[config.mk]
export PLATFORM = asap7
export DESIGN_NAME = uart_rx
export DESIGN_NICKNAME = d
export VERILOG_FILES = /design/src/rtl/uart_rx.sv
export SDC_FILE = /design/constraint.sdc
export NUM_CORES = 1
export LEC_CHECK = 0
export BUFFER_PORTS_ARGS = -buffer_cell BUFx4_ASAP7_75t_R
export CAP_MARGIN = 20
export CORE_ASPECT_RATIO = 0.9
export CORE_MARGIN = 2
export CORE_UTILIZATION = 30
export CORNER = BC
export DETAILED_ROUTE_END_ITERATION = 8
export GPL_TIMING_DRIVEN = 0
export SLEW_MARGIN = 20
export SYNTH_ARGS = -nofsm -noshare
export SYNTH_HDL_FRONTEND = slang
export SYNTH_SLANG_ARGS = --single-unit
[constraint.sdc]
# times in ps, capacitances in fF
create_clock -name i_clk -period 200 [get_ports i_clk]
set_input_delay 30 -clock i_clk [delete_from_list [all_inputs] [get_ports i_clk]]
set_output_delay 30 -clock i_clk [all_outputs]
set_load 2 [all_outputs]
[src/rtl/uart_rx.sv]
// uart_rx: 16x-oversampled serial receiver.
// Start detect, mid-bit data sampling, stop check, one-cycle done strobe.
module uart_rx #(
  parameter int DBIT    = 8,
  parameter int SB_TICK = 16
) (
  input  logic            i_clk,
  input  logic            i_reset,
  input  logic            i_rx,
  input  logic            i_s_tick,
  output logic [DBIT-1:0] o_dout,
  output logic            o_rx_done_tick,
  output logic            o_frame_err
);

  localparam int NW = (DBIT > 1) ? $clog2(DBIT) : 1;

  localparam logic [4:0]    S_MID  = 5'd7;
  localparam logic [4:0]    S_END  = 5'd15;
  localparam logic [4:0]    S_STOP = 5'(SB_TICK - 1);
  localparam logic [NW-1:0] N_LAST = NW'(DBIT - 1);

  typedef enum logic [1:0] {
    IDLE,
    START,
    DATA,
    STOP
  } state_t;

  state_t          state_q, state_d;
  logic [4:0]      s_cnt_q, s_cnt_d;
  logic [NW-1:0]   n_cnt_q, n_cnt_d;
  logic [DBIT-1:0] shreg_q, shreg_d;
  logic [DBIT-1:0] dout_d;
  logic            ferr_d;
  logic            done_d;
  logic            rx_q;
  logic            rx_s;

  // bring the asynchronous line into the clock domain, idle high
  always_ff @(posedge i_clk or negedge i_reset) begin
    if (!i_reset) begin
      rx_q <= 1'b1;
      rx_s <= 1'b1;
    end else begin
      rx_q <= i_rx;
      rx_s <= rx_q;
    end
  end

  // state, counters, shift register and output registers
  always_ff @(posedge i_clk or negedge i_reset) begin
    if (!i_reset) begin
      state_q        <= IDLE;
      s_cnt_q        <= '0;
      n_cnt_q        <= '0;
      shreg_q        <= '0;
      o_dout         <= '0;
      o_frame_err    <= 1'b0;
      o_rx_done_tick <= 1'b0;
    end else begin
      state_q        <= state_d;
      s_cnt_q        <= s_cnt_d;
      n_cnt_q        <= n_cnt_d;
      shreg_q        <= shreg_d;
      o_dout         <= dout_d;
      o_frame_err    <= ferr_d;
      o_rx_done_tick <= done_d;
    end
  end

  // next-state: walk start, data and stop bits on oversampling ticks
  always_comb begin
    state_d = state_q;
    s_cnt_d = s_cnt_q;
    n_cnt_d = n_cnt_q;
    shreg_d = shreg_q;
    dout_d  = o_dout;
    ferr_d  = o_frame_err;
    done_d  = 1'b0;
    unique case (state_q)
      IDLE: begin
        if (!rx_s) begin
          state_d = START;
          s_cnt_d = '0;
        end
      end
      START: begin
        if (i_s_tick) begin
          if (s_cnt_q == S_MID) begin
            if (!rx_s) begin
              state_d = DATA;
              s_cnt_d = '0;
              n_cnt_d = '0;
            end else begin
              state_d = IDLE;
            end
          end else begin
            s_cnt_d = s_cnt_q + 5'd1;
          end
        end
      end
      DATA: begin
        if (i_s_tick) begin
          if (s_cnt_q == S_END) begin
            s_cnt_d = '0;
            shreg_d = {rx_s, shreg_q[DBIT-1:1]};
            if (n_cnt_q == N_LAST) begin
              state_d = STOP;
            end else begin
              n_cnt_d = n_cnt_q + 1'b1;
            end
          end else begin
            s_cnt_d = s_cnt_q + 5'd1;
          end
        end
      end
      STOP: begin
        if (i_s_tick) begin
          if (s_cnt_q == S_STOP) begin
            dout_d  = shreg_q;
            ferr_d  = ~rx_s;
            done_d  = 1'b1;
            state_d = IDLE;
          end else begin
            s_cnt_d = s_cnt_q + 5'd1;
          end
        end
      end
      default: state_d = IDLE;
    endcase
  end

endmodule

==> results of run 1 <==
-- layout make-up --
cell class / instances / share of cell area (%)
inverters: 24 / 3.887
tie cells: 30 / 4.543
repair buffers: 15 / 5.098
multi-input cells: 95 / 35.54
clock inverters: 1 / 0.2524
plain buffers: 7 / 2.373
well taps: 60 / 6.058
clock buffers: 7 / 2.877
flip-flops and latches: 30 / 39.37
-- cell usage after synthesis (4+ instances only) --
cell / number
DFFASRHQNx1: 30
AND4x1: 6
AO21x1: 5
INVx1: 22
AO32x1: 4
AND2x2: 11
AOI21x1: 16
OR3x1: 5
AND3x1: 15
NAND2x1: 4
-- state kept, by name, indices dropped and copies added, names as in the netlist --
register        flops
o_dout              8
shreg_q             8
s_cnt_q             5
n_cnt_q             3
state_q             2
o_frame_err         1
o_rx_done_tick      1
rx_q                1
rx_s                1
-- per-stage QoR --
stage	power, W	hold WS, ps
after floorplan	0.0005563	4.208
final	0.0007773	7.151
after global placement	0.0005930	30.99
after CTS	0.0007805	0.1227
after global routing	0.0008060	4.836
after detailed placement	0.0005959	31.33
-- where the power goes --
group	internal (W)	switching, W	leakage [nW]	total, W
logic	0.000147	0.000154	11.8	0.000301
registers	0.000239	0.0000507	3.66	0.000289
clock network	0.000103	0.0000832	0.723	0.000187
total	0.000489	0.000288	16.2	0.000777
-- critical path, stage by stage, from the launching register on --
cell         delay (ps)
DFFASRHQNx1          61
NOR3x1               28
AND2x2               24
BUFx3                20
NAND2x1              26
AOI21x1              14
-- metal layers --
| layer | GRT usage [%] | up-vias | wire [µm] |
|---|---|---|---|
| M2 | 7.395 | 878 | 180 |
| M5 | 1.272 | 0 | 14 |
| M6 | 0 | 0 | 0 |
| M1 | - | 614 | - |
| M3 | 5.604 | 48 | 185 |
| M7 | 0 | - | 0 |
| M4 | 0.9030 | 13 | 19 |
-- final timing paths --
kind / startpoint / endpoint / slack, ps / cells past startpoint
worst min-delay path: i_rx / rx_q / 7 / 2
max in group asynchronous: i_reset / rx_q / 154 / 2
worst max register to register: s_cnt_q[0] / shreg_q[3] / 8 / 5
worst min register to register: rx_q / rx_s / 28 / 1
min in group asynchronous: i_reset / o_dout[3] / 12 / 2
worst max-delay path: s_cnt_q[0] / shreg_q[3] / 8 / 5
-- cells in the final DEF, fill, tap and decap left out, types with 2 or more instances in the layout --
cell type and count:
NOR2x1 3, BUFx3 2, NOR3x1 2, INVx1 22
AO221x1 2, BUFx12 2, BUFx4 13, NAND2x1 4
OAI21x1 2, AOI21x1 16, AND2x2 11, OR2x2 2
AND3x1 15, XNOR2x2 3, BUFx2 10, TIEHIx1 30
AND5x1 2, OR4x1 3, AO221x2 2, OA21x2 2
AO32x1 4, AO21x1 5, AND4x1 6, BUFx6f 2
DFFASRHQNx1 30, OR3x1 5
-- cells by family (layout without fill, tap and decap cells) --
group,after synthesis,in the layout,share of synthesized area [%]
simple gates,53,53,21.17
compound gates,38,38,19.80
buf+inv,31,54,7.697
flops,30,30,48.42
xor+xnor,4,4,2.731
other cells,1,30,0.1862
==> run_results.csv, run 1 <==
group,metric,value,unit
run_status,status,"finished, final reports clean",
critical_path,critPathArrivalTime,214,ps
floorplanning,core_area,74.80,µm²
global_route,grt_max_degree,31,
final_layout,antenna_cells,0,
floorplanning,die_h,12.39,µm
global_route,first_global_vias,1391,
synthesis,synth_ff_type,"DFFASRHQNx1",
synthesis,yosysTopAreaCell,"DFFASRHQNx1",
synthesis,yosysSeqAreaShare,48.42,%
synthesis,ys_types,32,
sta,final.min_clock_period,191.8,ps
detailed_routing,drt_iter0_markers,74,
floorplanning,start_util,31.40,%
hold_path,min_path_type,"in -> reg",
placed_design,placedCellCount,259,
sta,rsz0062_at_grt,"no",
clock_network,cts.hold.buffers_added,1,
sta,worst_pin_slew,64.96,ps
synthesis,yosys_register_bits,30,
clock_network,cts_inserted_buffers,5,
clock_network,htreeDepth,2,
detailed_routing,via_per_inst,5.773,
final_layout,area_growth_syn_to_layout,22.97,%
sta,final.setup.tns,0,ps
global_route,grt.overflow.total,0,
sta,setup_viol,0,
placed_design,place_area,27.83,µm²
sta,setup_slack,8.207,ps
synthesis,async_flop_share,100.0,%
placed_design,gp_congestion,0.5450,
critical_path,path_class,"reg -> reg",
global_route,grt_pass1_wl,671,µm
floorplanning,rows,30,
synthesis,ys_warn_count,1,
sta,hold_viol,0,
sta,clock.fmax,5214,MHz
pwr,irDropWorstVdd,6.664,mV
detailed_routing,post_drt_wl_per_cell,1.487,µm
final_layout,stdcell_count,269,
clock_network,cts_tree,"built",
final_layout,stdcell_area,28.88,µm²
pwr,powerDensity,26910,mW/mm²
clock_network,clockBufferDepth,2,
synthesis,synth_top_cells_by_area,"DFFASRHQNx1 48%, AOI21x1 7.9%, AND3x1 5.6%",
clock_network,clkSlewWorstSetupHoldPaths,22,ps
detailed_routing,dr.pass1.iters,3,
clock_network,clock_sinks,30,
job,maxCapViolations,0,
sta,fin_skew,3.713,ps
final_layout,multi_input_area,10.26,µm²
final_layout,drive_gt1_share,26.79,%
synthesis,netlist_area,23.49,µm²
final_layout,final_nets,212,
final_layout,fin_util,38.62,%
synthesis,synth_top_area_share,48.42,%
critical_path,worstSetupEndpointType,"flip-flop",
critical_path,required,222,ps
placed_design,hpwl,290,µm
placed_design,port-buffer-count,13,
detailed_routing,routed_wl,400,µm
sta,timing.final.crit_share,95.90,%
clock_network,postCtsSetupBuffers,0,
detailed_routing,antenna_left,0,
critical_path,cp_max_fo,10,
pwr,power_leakage,16.20,nW
clock_network,cts_resized,0,
clock_network,clk_latency,38,ps
sta,slew_viol_final,0,
synthesis,synth_cells,157,
detailed_routing,vias,1553,
global_route,track_usage,3.097,%
synthesis,synth.avg_cell_area,0.1496,µm²
placed_design,place_ws,13.09,ps
floorplanning,die_w,13.33,µm
clock_network,cts_root_buf,"BUFx2",
floorplanning,die_area,165.2,µm²
floorplanning,io_pins,14,
critical_path,startpoint_type,"flip-flop",
final_layout,nFillCells,381,
sta,relSlewSlack,79.70,%
final_layout,seq_area,11.37,µm²
detailed_routing,drc_errors,0,
Note: power is estimated with default switching activity, not from simulation.
==> run 2: changes to the inputs <==
--- a/config.mk
+++ b/config.mk
@@ -7,12 +7,15 @@
 export LEC_CHECK = 0
 export BUFFER_PORTS_ARGS = -buffer_cell BUFx4_ASAP7_75t_R
 export CAP_MARGIN = 20
+export CELL_PAD_IN_SITES_DETAIL_PLACEMENT = 0
+export CELL_PAD_IN_SITES_GLOBAL_PLACEMENT = 1
 export CORE_ASPECT_RATIO = 0.9
 export CORE_MARGIN = 2
 export CORE_UTILIZATION = 30
 export CORNER = BC
 export DETAILED_ROUTE_END_ITERATION = 8
 export GPL_TIMING_DRIVEN = 0
+export PLACE_DENSITY_LB_ADDON = 0.1
 export SLEW_MARGIN = 20
 export SYNTH_ARGS = -nofsm -noshare
 export SYNTH_HDL_FRONTEND = slang
==> run_results.csv, run 2 (synthesis results as in run 1) <==
group,metric,value,unit
run_status,status,"finished, final reports clean",
critical_path,crit_chain,"BUFx2 -> INVx2 -> AND4x1 -> AO211x2 -> AO221x2",
global_route,first_global_vias,1529,
detailed_routing,routed_wl,431,µm
critical_path,r2r_start,"state_q[0]",
critical_path,rrSetupSlack,8,ps
critical_path,critPathArrivalTime,217,ps
floorplanning,die_w,13.33,µm
final_layout,nFillCells,384,
critical_path,required,224,ps
clock_network,cts_resized,0,
clock_network,cts_tree,"built",
sta,worst_pin_slew,68.14,ps
global_route,grt.overflow.total,0,
sta,relSlewSlack,78.71,%
critical_path,cp_top_family,"flip-flops",
detailed_routing,via_per_inst,5.891,
sta,clock.fmax,5196,MHz
sta,timing.final.crit_share,96.23,%
sta,slew_viol_final,0,
final_layout,area_growth_syn_to_layout,22.35,%
pwr,irDropWorstVdd,3.946,mV
final_layout,fin_util,38.42,%
critical_path,path_class,"reg -> reg",
critical_path,startpoint,"state_q[0]",
pwr,clkPwrFrac,23.3,%
floorplanning,die_area,165.2,µm²
detailed_routing,drt_iter0_markers,53,
clock_network,postCtsSetupBuffers,0,
critical_path,slowest_stage,"DFFASRHQNx1",
final_layout,drive_gt1_share,26.09,%
clock_network,htreeDepth,2,
detailed_routing,vias,1573,
clock_network,cts_inserted_buffers,5,
sta,rsz0062_at_grt,"no",
detailed_routing,antenna_left,0,
pwr,power_leakage,16.11,nW
global_route,track_usage,3.441,%
clock_network,clkSlewWorstSetupHoldPaths,21,ps
pwr,powerDensity,26880,mW/mm²
critical_path,path_buf_inv,2,
critical_path,slowest_delay,53,ps
pwr,p_switching,0.0002860,W
floorplanning,die_h,12.39,µm
critical_path,worstReg2RegEnd,"s_cnt_q[1]",
placed_design,hpwl,305.3,µm
detailed_routing,post_drt_wl_per_cell,1.614,µm
clock_network,clockBufferDepth,2,
sta,final.setup.tns,0,ps
floorplanning,rows,30,
pwr,power.share.combinational,39.2,%
detailed_routing,drc_errors,0,
critical_path,cp_max_fo,10,
global_route,grt_max_degree,31,
critical_path,worstSetupEndpointType,"flip-flop",
critical_path,reg2reg_depth,5,
sta,hold_viol,0,
clock_network,cts_root_buf,"BUFx2",
final_layout,final_nets,211,
global_route,grt_pass1_wl,735,µm
detailed_routing,dr.pass1.iters,2,
pwr,p_sw_share,37.03,%
final_layout,final_cell_mix,"30 x DFFASRHQNx1, 30 x TIEHIx1, 22 x INVx1",
placed_design,gp_congestion,0.5211,
sta,fin_skew,2.607,ps
floorplanning,start_util,31.40,%
final_layout,antenna_cells,0,
hold_path,min_path_type,"in -> async",
clock_network,clk_latency,36,ps
floorplanning,io_pins,14,
sta,setup_viol,0,
job,maxCapViolations,0,
clock_network,clock_sinks,30,
sta,final.min_clock_period,192.5,ps
critical_path,startpoint_type,"flip-flop",
placed_design,port-buffer-count,13,
final_layout,top_regs,"o_dout: 8 flops, shreg_q: 8 flops, s_cnt_q: 5 flops",
pwr,p_int,0.0004864,W
pwr,p_seq_share,37.5,%
floorplanning,core_area,74.80,µm²
## run 2: cell count changes in the layout (fill, tap and decap cells not counted)
cell / previous run / this run
BUFx2: 10 / 9
INVx3: 1 / 0
## run 2: metal layers
metal / part of all wire [%] / track usage, % / routed length (µm) / vias to the layer above
M2: 42 / 7.547 / 183 / 895
M3: 49 / 6.847 / 211 / 56
M1: - / - / - / 611
M4: 6.0 / 1.355 / 26 / 11
M6: 0 / 0 / 0 / 0
M7: 0 / 0 / 0 / -
M5: 2.1 / 0.9978 / 9 / 0
## run 2: what timing repair did
| item | in CTS | in global routing |
|---|---|---|
| hold buffers | 1 | 0 |
| hold endpoints to repair | 1 | 0 |
| setup endpoints to repair | 0 | 0 |
## run 2: final cells by class
class | instances | area, µm² | share of cell area, %
tie cells | 30 | 1.312 | 4.566
inverters | 24 | 1.123 | 3.907
clock buffers | 7 | 0.8311 | 2.892
multi-input cells | 95 | 10.26 | 35.72
well taps | 60 | 1.750 | 6.088
flip-flops and latches | 30 | 11.37 | 39.57
repair buffers | 14 | 1.400 | 4.871
plain buffers | 7 | 0.6853 | 2.385
## run 2: power groups by stage
stage	registers, W	clock network (W)	logic, W
after floorplan	0.000290	0	0.000266
after global placement	0.000295	0	0.000299
after detailed placement	0.000295	0	0.000302
after CTS	0.000290	0.000185	0.000303
after global routing	0.000293	0.000191	0.000318
final	0.000290	0.000180	0.000303
## run 2: how the worst max path moves through the flow
| stage | to | slack (ps) | cells after the start |
|---|---|---|---|
| floorplan | s_cnt_q[1] | 23 | 5 |
| global route | shreg_q[7] | 2 | 5 |
| CTS | s_cnt_q[1] | 8 | 5 |
| finish | s_cnt_q[1] | 8 | 5 |
| detailed placement | s_cnt_q[1] | 12 | 5 |
| global placement | s_cnt_q[1] | 11 | 5 |
## run 2: per-stage QoR
step | total power [W] | area (µm²) | hold WS [ps] | worst slack (ps) | instances
2_1_floorplan | 0.0005563 | 24.76 | 4.208 | 22.89 | 186
3_3_place_gp | 0.0005943 | 27.83 | 31.45 | 11.34 | 259
3_5_place_dp | 0.0005974 | 27.83 | 31.72 | 11.71 | 259
4_1_cts | 0.0007778 | 28.74 | 1.063 | 8.223 | 267
5_1_grt | 0.0008022 | 28.74 | 0.3486 | 1.900 | 267
6_report | 0.0007725 | 28.74 | 0.5985 | 7.536 | 267
==> run 3: changes to the inputs <==
--- a/config.mk
+++ b/config.mk
@@ -16,6 +16,7 @@
 export DETAILED_ROUTE_END_ITERATION = 8
 export GPL_TIMING_DRIVEN = 0
 export PLACE_DENSITY_LB_ADDON = 0.1
+export REMOVE_ABC_BUFFERS = 1
 export SLEW_MARGIN = 20
 export SYNTH_ARGS = -nofsm -noshare
 export SYNTH_HDL_FRONTEND = slang
==> constraint.sdc (replaced) <==
# times in ps, capacitances in fF
create_clock -name i_clk -period 168 [get_ports i_clk]
set_input_delay 25.2 -clock i_clk [delete_from_list [all_inputs] [get_ports i_clk]]
set_output_delay 25.2 -clock i_clk [all_outputs]
set_load 2 [all_outputs]
==> run_results.csv, run 3 (synthesis results as in run 1) <==
group,metric,value,unit
run_status,status,"complete, but fails checks",
run_status,violations,"negative setup slack",
final_layout,final_nets,229,
hold_path,min_path_type,"in -> async",
critical_path,slowest_stage,"DFFASRHQNx1",
clock_network,cts_inserted_buffers,5,
final_layout,area_growth_syn_to_layout,32.96,%
sta,worst_hold_slack,6.529,ps
global_route,track_usage,3.610,%
detailed_routing,dr.pass1.iters,2,
detailed_routing,wl_m2,195,µm
detailed_routing,routed_wl,478,µm
critical_path,path_class,"reg -> reg",
pwr,powerDensity,32920,mW/mm²
global_route,first_global_vias,1586,
floorplanning,rows,30,
pwr,power_leakage,19.20,nW
detailed_routing,drt_iter0_markers,59,
pwr,power,0.001028,W
critical_path,rrSetupSlack,-13,ps
detailed_routing,m4_length,27,µm
detailed_routing,highest_layer,"M5",
sta,setup_slack,-12.94,ps
detailed_routing,via_per_inst,5.877,
clock_network,clk_latency,37,ps
final_layout,fin_util,41.75,%
placed_design,hpwl,308.3,µm
placed_design,gp_congestion,0.5271,
final_layout,antenna_cells,0,
sta,final.min_clock_period,180.9,ps
sta,timing.final.crit_share,107.7,%
clock_network,cts_tree,"built",
final_layout,top_regs,"o_dout: 8 flops, shreg_q: 8 flops, s_cnt_q: 5 flops",
clock_network,clock_sinks,30,
sta,clock.fmax,5527,MHz
critical_path,crit_chain,"BUFx3 -> BUFx6f -> NOR2x2 -> AND4x1 -> AO211x2 -> AO221x2",
critical_path,worstReg2RegEnd,"s_cnt_q[1]",
critical_path,slowest_delay,53,ps
job,maxCapViolations,0,
clock_network,htreeDepth,2,
pwr,irDropWorstVdd,5.959,mV
critical_path,critPathArrivalTime,205,ps
placed_design,port-buffer-count,13,
sta,slew_viol_final,0,
sta,rsz0062_at_grt,"yes",
floorplanning,die_w,13.33,µm
sta,relSlewSlack,81.04,%
floorplanning,io_pins,14,
global_route,grt_pass1_wl,777,µm
detailed_routing,post_drt_wl_per_cell,1.677,µm
final_layout,final_cell_mix,"30 x DFFASRHQNx1, 30 x TIEHIx1, 22 x INVx1",
sta,hold_viol,0,
critical_path,cp_max_fo,4,
detailed_routing,wl_m3,239,µm
critical_path,startpoint_type,"flip-flop",
critical_path,worstSetupEndpointType,"flip-flop",
clock_network,clockBufferDepth,2,
global_route,grt_max_degree,31,
clock_network,cts_root_buf,"BUFx2",
critical_path,reg2reg_depth,6,
global_route,grt.overflow.total,0,
detailed_routing,drc_errors,0,
clock_network,clkSlewWorstSetupHoldPaths,23,ps
detailed_routing,antenna_left,0,
critical_path,required,192,ps
floorplanning,core_area,74.80,µm²
detailed_routing,vias,1675,
final_layout,drive_gt1_share,35.11,%
floorplanning,die_area,165.2,µm²
floorplanning,die_h,12.39,µm
sta,setup_viol,17,
final_layout,nFillCells,396,
floorplanning,start_util,31.40,%
sta,worst_pin_slew,60.67,ps
sta,fin_skew,3.133,ps
critical_path,r2r_start,"state_q[0]",
==> run 3: cell count changes in the layout (fill, tap and decap cells not counted), sizes merged <==
cell / delta
BUF: +17
OR4: +1
==> run 3: how the worst max path moves through the flow <==
stage	startpoint	end	slack, ps	cells past startpoint
global placement	state_q[1]	shreg_q[6]	-55	4
global route	state_q[0]	s_cnt_q[1]	-16	6
detailed placement	state_q[1]	shreg_q[6]	-55	4
finish	state_q[0]	s_cnt_q[1]	-13	6
CTS	state_q[0]	n_cnt_q[1]	-15	5
floorplan	state_q[0]	o_frame_err	-31	4
==> run 3: area by class of cell <==
class / count / area, µm² / area share, %
Multi-Input combinational cell: 96 / 10.85 / 34.73
Timing Repair Buffer: 38 / 3.995 / 12.79
Tap cell: 60 / 1.750 / 5.602
Inverter: 24 / 1.123 / 3.595
Tie cell: 30 / 1.312 / 4.202
Clock buffer: 7 / 0.8311 / 2.661
Sequential cell: 30 / 11.37 / 36.41
==> run 3: routing by layer <==
metal,up-vias,global-route usage [%]
M6,0,0
M2,961,8.072
M1,650,-
M4,8,0.9743
M7,-,0
M3,56,7.293
M5,0,1.197
==> run 3: power breakdown <==
group / switching [W] / internal (W)
Clock: 0.0000956 / 0.000120
Sequential: 0.0000461 / 0.000284
Combinational: 0.000231 / 0.000251
==> run 3: worst max-delay path, delay by kind of cell (launching register included) <==
kind | cells | cell delay, ps
DFF | 1 | 53
buffers and inverters | 2 | 36
AOI/OAI and AO/OA | 2 | 44
and+or+nand+nor | 2 | 33
==> run 3: through the flow <==
step | TNS, ps | instances | setup WS, ps | instance area (µm²)
global route | -213.8 | 285 | -15.75 | 31.23
global placement | -1095 | 252 | -55.31 | 27.15
CTS | -127.4 | 278 | -14.87 | 30.57
detailed placement | -1057 | 252 | -55.02 | 27.15
finish | -122.0 | 285 | -12.94 | 31.23
floorplan | -583.7 | 179 | -31.49 | 24.07
==> run 3: timing repair <==
action	4_1_cts	5_1_grt
hold buffers	2	1
pin swaps	7	10
setup buffers	16	6
endpoints found under the setup margin	28	23
hold endpoints to repair	25	1
cloned	1	0
gates resized for setup	14	1
